### src/rtl/fetch_pkg.sv
// Shared types for the fetch queue: one decoded-ready queue entry and the
// incoming fetch packet as presented by the aligner.
package fetch_pkg;

  localparam int ILEN          = 32;
  localparam int XLEN_P        = 32;
  localparam int FETCH_WIDTH_P = 2;
  localparam int DEPTH_P       = 8;
  localparam int LANE_OFF_W    = (FETCH_WIDTH_P <= 1) ? 1 : $clog2(FETCH_WIDTH_P);

  typedef struct packed {
    logic [ILEN-1:0]   instr;
    logic [XLEN_P-1:0] pc;
    logic              pred_taken;
    logic [XLEN_P-1:0] pred_target;
  } fetch_entry_t;

  typedef struct packed {
    logic [XLEN_P-1:0]             pc;
    logic [FETCH_WIDTH_P*ILEN-1:0] data;
    logic [FETCH_WIDTH_P-1:0]      mask;
    logic                          pred_taken;
    logic [XLEN_P-1:0]             pred_target;
  } fetch_packet_t;

endpackage

### src/rtl/fetch_lane_compact.sv
// Combinational lane compactor: assigns each valid lane a dense write slot
// and attaches PC and prediction metadata to it.
module fetch_lane_compact
  import fetch_pkg::*;
(
  input  fetch_packet_t             pkt,
  output logic [LANE_OFF_W-1:0]     slot_off   [FETCH_WIDTH_P],
  output logic [FETCH_WIDTH_P-1:0]  lane_we,
  output fetch_entry_t              lane_entry [FETCH_WIDTH_P],
  output logic [LANE_OFF_W:0]       n
);

  logic [LANE_OFF_W:0] run;
  logic                higher;

  always_comb begin
    run = '0;
    for (int i = 0; i < FETCH_WIDTH_P; i++) begin
      slot_off[i] = run[LANE_OFF_W-1:0];
      run = run + {{LANE_OFF_W{1'b0}}, pkt.mask[i]};
    end
    n = run;
  end

  // Walk lanes from the top so only the highest valid lane keeps the prediction.
  always_comb begin
    higher = 1'b0;
    for (int i = FETCH_WIDTH_P - 1; i >= 0; i--) begin
      lane_entry[i].instr       = pkt.data[ILEN*i +: ILEN];
      lane_entry[i].pc          = pkt.pc + XLEN_P'(4 * i);
      lane_entry[i].pred_taken  = pkt.pred_taken & pkt.mask[i] & ~higher;
      lane_entry[i].pred_target = (pkt.mask[i] && !higher) ? pkt.pred_target : '0;
      higher = higher | pkt.mask[i];
    end
  end

  assign lane_we = pkt.mask;

endmodule

### src/rtl/fetch_align_queue.sv
// Fetch-to-decode instruction queue: compacts fetch packet lanes into a
// circular buffer and delivers one instruction per cycle to decode.
module fetch_align_queue
  import fetch_pkg::*;
#(
  parameter int XLEN        = XLEN_P,
  parameter int FETCH_WIDTH = FETCH_WIDTH_P,
  parameter int DEPTH       = DEPTH_P
) (
  input  logic                      clk,
  input  logic                      rst,
  input  logic                      flush,
  input  logic                      fe_valid,
  output logic                      fe_ready,
  input  logic [XLEN-1:0]           fe_pc,
  input  logic [FETCH_WIDTH*32-1:0] fe_data,
  input  logic [FETCH_WIDTH-1:0]    fe_mask,
  input  logic                      fe_pred_taken,
  input  logic [XLEN-1:0]           fe_pred_target,
  output logic                      de_valid,
  input  logic                      de_ready,
  output logic [31:0]               de_instr,
  output logic [XLEN-1:0]           de_pc,
  output logic                      de_pred_taken,
  output logic [XLEN-1:0]           de_pred_target,
  output logic [$clog2(DEPTH):0]    count
);

  localparam int PW = $clog2(DEPTH);
  localparam int CW = PW + 1;

  fetch_packet_t          pkt;
  logic [LANE_OFF_W-1:0]  lane_off   [FETCH_WIDTH];
  logic [FETCH_WIDTH-1:0] lane_we;
  fetch_entry_t           lane_entry [FETCH_WIDTH];
  logic [LANE_OFF_W:0]    lane_n;

  fetch_entry_t           mem_q [DEPTH];
  fetch_entry_t           head_entry;

  logic [PW-1:0] head_q, head_d;
  logic [PW-1:0] tail_q, tail_d;
  logic [CW-1:0] count_q, count_d;
  logic          enq;
  logic          deq;

  assign pkt = '{pc: fe_pc, data: fe_data, mask: fe_mask,
                 pred_taken: fe_pred_taken, pred_target: fe_pred_target};

  fetch_lane_compact u_compact (
    .pkt        (pkt),
    .slot_off   (lane_off),
    .lane_we    (lane_we),
    .lane_entry (lane_entry),
    .n          (lane_n)
  );

  // Readiness depends only on registered occupancy and flush, never on fe_valid/de_ready.
  assign fe_ready = (count_q <= CW'(DEPTH - FETCH_WIDTH)) && !flush;
  assign de_valid = (count_q != '0);
  assign enq      = fe_valid && fe_ready;
  assign deq      = de_valid && de_ready && !flush;

  always_comb begin
    head_d  = head_q;
    tail_d  = tail_q;
    count_d = count_q;
    if (flush) begin
      head_d  = '0;
      tail_d  = '0;
      count_d = '0;
    end else begin
      if (deq) head_d = head_q + PW'(1);
      if (enq) tail_d = tail_q + PW'(lane_n);
      count_d = count_q + (enq ? CW'(lane_n) : CW'(0)) - (deq ? CW'(1) : CW'(0));
    end
  end

  always_ff @(posedge clk or posedge rst) begin
    if (rst) begin
      head_q  <= '0;
      tail_q  <= '0;
      count_q <= '0;
    end else begin
      head_q  <= head_d;
      tail_q  <= tail_d;
      count_q <= count_d;
    end
  end

  // Storage carries no reset; occupancy alone decides what is meaningful.
  always_ff @(posedge clk) begin
    for (int i = 0; i < FETCH_WIDTH; i++) begin
      if (enq && lane_we[i]) begin
        mem_q[tail_q + PW'(lane_off[i])] <= lane_entry[i];
      end
    end
  end

  assign head_entry = mem_q[head_q];

  always_comb begin
    de_instr       = '0;
    de_pc          = '0;
    de_pred_taken  = 1'b0;
    de_pred_target = '0;
    if (de_valid) begin
      de_instr       = head_entry.instr;
      de_pc          = head_entry.pc;
      de_pred_taken  = head_entry.pred_taken;
      de_pred_target = head_entry.pred_target;
    end
  end

  assign count = count_q;

endmodule

### config.mk
export PLATFORM = asap7
export DESIGN_NAME = fetch_align_queue
export DESIGN_NICKNAME = d
export VERILOG_FILES = /design/src/rtl/fetch_pkg.sv /design/src/rtl/fetch_lane_compact.sv /design/src/rtl/fetch_align_queue.sv
export SDC_FILE = /design/constraint.sdc
export NUM_CORES = 2
export LEC_CHECK = 0
export ABC_AREA = 1
export BUFFER_PORTS_ARGS = -buffer_cell BUFx2_ASAP7_75t_R
export CAP_MARGIN = 20
export CORE_UTILIZATION = 50
export CORNER = BC
export DETAILED_ROUTE_END_ITERATION = 12
export PLACE_DENSITY = 0.65
export RECOVER_POWER = 100
export SKIP_LAST_GASP = 1
export SLEW_MARGIN = 0
export SYNTH_ARGS = -nofsm -noshare
export SYNTH_HDL_FRONTEND = slang
export SYNTH_HIERARCHICAL = 1
export SYNTH_MINIMUM_KEEP_SIZE = 0
export SYNTH_SLANG_ARGS = --single-unit
### constraint.sdc
# times in ps, capacitances in fF
create_clock -name clk -period 399 [get_ports clk]
set_clock_uncertainty 15 [all_clocks]
set_input_delay 79.8 -clock clk [delete_from_list [all_inputs] [get_ports clk]]
set_output_delay 79.8 -clock clk [all_outputs]
set_load 5 [all_outputs]
Word level (Yosys, flattened, before mapping):

Memory sizes are Yosys's and may differ from the RTL's.
Cells that the tools add are included.

* bits in registers: 10
* input bits: 136
* output and inout bits: 103
* word-level logic and storage cells: 45
* memories kept: 1
* memory bits (writable): 776

Memory list
* mem_q: words 8, width 97, read ports 1, clocked after memory_dff 0, wr ports 2, RTL line fetch_align_queue.sv:38 `fetch_entry_t mem_q [DEPTH];`

* reduce and logical (&&, ||, !) cells: 12
* multiplexer cells: 17
* bitwise operators: 4
* order comparisons: 1
* add/subtract/negate cells: 7

Operators with widths (count)
* 32-bit 2-to-1 mux: 5
* 32-bit by 3-bit adder with 32-bit output (second input constant): 1
* 3-bit 2-to-1 mux: 4
* 1-bit logical AND: 7
* 1-bit 2-to-1 mux: 6
* 4-bit by 2-bit adder with 4-bit output: 1
* 4-bit by 3-bit less-or-equal comparator with 1-bit output (second input constant): 1
* 4-bit 2-to-1 mux: 1
* 2-bit nonzero test: 2
* 4-bit nonzero test: 1
* 4-bit by 1-bit subtractor with 4-bit output: 1
* 3-bit by 1-bit adder with 3-bit output: 1
* 3-bit by 1-bit adder with 3-bit output (second input constant): 1
* 3-bit by 2-bit adder with 3-bit output: 1
* 1-bit bitwise AND: 3
* 1-bit by 1-bit adder with 2-bit output: 1
* 1-bit zero test: 2
* 2-bit 2-to-1 mux: 1
* 1-bit inverter: 1

Longest topological paths before layout:

* depth after elaboration: 7
* mapped depth: 12
* mapped depth without buffers: 11

Modules after synthesis:

The synthesis kept the hierarchy.

By module, submodules not included
* fetch_align_queue: area an instance 733.841 µm², seq. area each 230.072 µm², cells each 6582, instances 1
* fetch_lane_compact: area an instance 31.522 µm², seq. area each 0.000 µm², cells each 357, instances 1

Worst setup path before layout:

OpenSTA, ideal clock, no wires.

* kind: input to register
* start: in flush
* end: mem mem_q[3][93] in the netlist's numbering
* slack: 83.5 ps
* path buffers: 3
* setup time: 14.9 ps
* required time: 369.1 ps
* arrival time: 285.5 ps
* cell stages on the path: 10
* cells stage by stage: BUFx6f INVx3 NAND2x1 AOI211x1 AND3x2 NAND2x2 BUFx2 BUFx2 OA21x2 OAI21x1

RTL lines
* start, declared: RTL line fetch_align_queue.sv:12 `input logic flush,`
* end, declared: RTL line fetch_align_queue.sv:38

==> results.json <==
{
  "cts_tree": "done",
  "gr-usage-m2_pct": 34.1,
  "p_per_area_nw_per_um2": 17300,
  "maxCapViolations": 0,
  "fin_crit_ps": 709,
  "syn-cell-area_um2": 765,
  "synth_top_area_share_pct": 29.6,
  "worstSetupPathType": "flip-flop to flip-flop",
  "wirelength_mm": 21.5,
  "die_h_um": 41.1,
  "grt_usage_pct": 14.2,
  "max_clock_freq_ghz": 1.41,
  "gp_congestion": 0.558,
  "htree_levels": 2,
  "worstHoldStart": "fe_pc[1]",
  "power.total_mw": 13.8,
  "status": "finished, violations left",
  "num_io_pins": 239,
  "numCtsBuffers": 45,
  "n_antenna_cell": 0,
  "hpwl_mm": 11.9,
  "p_leak_nw": 541,
  "path_clk_slew_ps": 20,
  "antenna_left": 0,
  "finalWorstSetupSlack_ps": -310,
  "grt_pass1_vias": 51300,
  "cts_root_buffer": "BUFx8",
  "syn_area_per_cell_um2": 0.110,
  "gr-total-overflow": 0,
  "die-width_um": 41.1,
  "drv_slew": 177,
  "clk_latency_ps": 82,
  "dieArea_um2": 1690,
  "async_flop_share_pct": 1.27,
  "hp-class": "input pin to flip-flop",
  "remaining_drc_errors": 0,
  "grt_setup_unrepaired": "yes",
  "port_buffers": 238,
  "grt.busiest_layer": "M2",
  "start_kind": "flip-flop",
  "grt_pass1_wl_mm": 30.2,
  "layout-drive-gt1-share_pct": 21.3,
  "grt_max_degree": 189,
  "syn2layout_area_growth_pct": 3.87,
  "grt.m3_usage_pct": 30.4,
  "worstPathCellList": "INVx1 > AND3x1 > XOR2x2 > NOR2x2 > NAND2x2 > BUFx24 > OA21x2 > OAI21x1",
  "clkSinkCount": 786,
  "slew_headroom_pct": -238,
  "synth-seq-area-share_pct": 30.1,
  "initial_core_util_pct": 50.4,
  "tightest_slew_ps": 1081,
  "crit_arrival_ps": 756,
  "violations": "max-slew violations, negative setup slack",
  "nets": 6896,
  "hold_violations": 0,
  "synth_area_leaders": "DFFHQNx1 (30%), OAI21x1 (12%), AO21x1 (11%)",
  "yosys_warnings": 33,
  "holdWs_ps": 8.59,
  "dr.pass1.iters": 5,
  "cts_max_path_buffers": 3,
  "wire_per_inst_um": 3.00,
  "cp_max_fo": 188,
  "synth.largest_area_cell": "DFFHQNx1",
  "end_kind": "flip-flop",
  "ys_types": 36,
  "globalRoutem4Util_pct": 2.65,
  "ys.flop_type": "DFFHQNx1",
  "finalCritPeriodShare_pct": 178,
  "row_count": 144,
  "crit_required_ps": 446,
  "vias": 58100,
  "peakVddDrop_v": 0.00557,
  "worst_path_largest_cell_delay_ps": 108,
  "core_area_um2": 1520,
  "drt_iter0_drc": 781,
  "netlist_instances": 6939,
  "fill_cells": 8236,
  "synth_seq_cells": 786,
  "critPathLaunch": "tail_q[0]$_DFFE_PP0P_",
  "path_buf_inv": 2,
  "crit_family": "compound AO/OA/AOI/OAI gates",
  "worstReg2RegStart": "tail_q[0]$_DFFE_PP0P_",
  "crit_slowest_cell": "OA21x2",
  "viasPerCell": 8.12,
  "finalSetupViolations": 97
}
==> registers in the layout (all words and copies together) (netlist names) <==
name    flops
mem_q     776
count       4
head_q      3
tail_q      3
==> cell usage after synthesis, types with 5 or more instances <==
library cell    n
AND2x2         65
AND2x4          5
AND3x1         48
AO21x1        974
AOI21x1       101
BUFx12f        17
BUFx2         641
BUFx3          14
BUFx6f         30
DFFASRHQNx1    10
DFFHQNx1      776
INVx1         931
NAND2x1       845
NAND2x2        23
NAND3x1         8
NOR2x1        851
NOR2x2          8
OA21x2        756
OAI21x1       788
XNOR2x1         5
XNOR2x2         9
XOR2x2         16
==> where the power goes <==
part | leakage [nW] | switching (mW) | internal, mW
Sequential | 126 | 0.455 | 4.46
Clock | 19.3 | 1.17 | 1.33
Combinational | 395 | 3.54 | 2.81
==> layout by cell type (no fill, tap or decap), types with 52 or more instances in the layout <==
master | synthesis | final
AO21x1 | 974 | 974
INVx1 | 931 | 928
NOR2x1 | 851 | 850
NAND2x1 | 845 | 836
OAI21x1 | 788 | 788
DFFHQNx1 | 776 | 776
OA21x2 | 756 | 756
BUFx2 | 641 | 167
BUFx3 | 14 | 147
AOI21x1 | 101 | 101
BUFx6f | 30 | 85
AND2x2 | 65 | 62
BUFx16f | 0 | 52
==> path summary, 6_finish.rpt <==
| path | cells past startpoint | end | slack, ps |
|---|---|---|---|
| setup / recovery | 8 | mem_q[0][66]$_DFFE_PP_ | -310 |
| hold / removal | 3 | mem_q[6][34]$_DFFE_PP_ | 9 |
| setup reg to reg | 8 | mem_q[0][66]$_DFFE_PP_ | -310 |
| hold reg to reg | 3 | mem_q[5][17]$_DFFE_PP_ | 32 |
| max in group asynchronous | 3 | count[0]$_DFF_PP0_ | 333 |
| min in group asynchronous | 3 | tail_q[0]$_DFFE_PP0P_ | 15 |
==> final cells by class <==
type	instances	area (um2)	share of cell area [%]
clock buffer	68	18.5	2.33
clock inverter	14	1.24	0.156
inverter	933	41.1	5.17
multi-input combinational	4514	438	55.1
sequential	786	230	28.9
tap	361	10.5	1.32
tie	11	0.481	0.0605
timing repair buffer	466	54.9	6.90
timing repair inverter	1	0.0875	0.0110
==> cells by family (layout without fill, tap and decap cells) <==
| group | after synthesis | after routing | share of synthesized area, % |
|---|---|---|---|
| XOR/XNOR | 30 | 30 | 0.638 |
| other | 2 | 11 | 0.0114 |
| buffers and inverters | 1637 | 1482 | 12.8 |
| adder cells (fa/ha/maj) | 2 | 2 | 0.0533 |
| AND/OR/NAND/NOR | 1861 | 1861 | 21.6 |
| AO/OA/AOI/OAI | 2621 | 2621 | 34.8 |
| flip-flops | 786 | 786 | 30.1 |
==> timing repair <==
item / CTS / global route
hold endpoints to repair: 51 / 0
setup buffers: 3 / 25
hold buffers: 14 / 0
endpoints found under the setup margin: 97 / 96
resized for setup: 37 / 217
pin swaps: 0 / 120
gates cloned: 2 / 40
==> metrics by stage <==
stage / utilization, % / cells / instance area [um2] / worst slack, ps / setup TNS [ps]
after floorplan: - / 6948 / 766 / 83.5 / 0
after global placement: 49.8 / 6989 / 757 / 15.8 / 0
after detailed placement: 49.8 / 6989 / 757 / 15.1 / 0
after CTS: 51.3 / 7090 / 780 / -4.42 / -45.1
after global routing: 52.3 / 7154 / 795 / -275 / -14230
final: 52.3 / 7154 / 795 / -310 / -14399
==> worst register-to-register path: cells and delay by family (launching register included) <==
| family | cells | stage delay [ps] |
|---|---|---|
| buffers and inverters | 2 | 57 |
| flip-flops | 1 | 64 |
| XOR/XNOR | 1 | 30 |
| AO/OA/AOI/OAI | 2 | 459 |
| AND/OR/NAND/NOR | 3 | 64 |
==> layer usage <==
layer,routed length (um),vias to the layer above
M7,0,-
M6,0,2
M5,278,2
M4,2570,295
M3,10600,3903
M2,8020,32400
M1,-,21500
(Power assumes the default switching activity.)
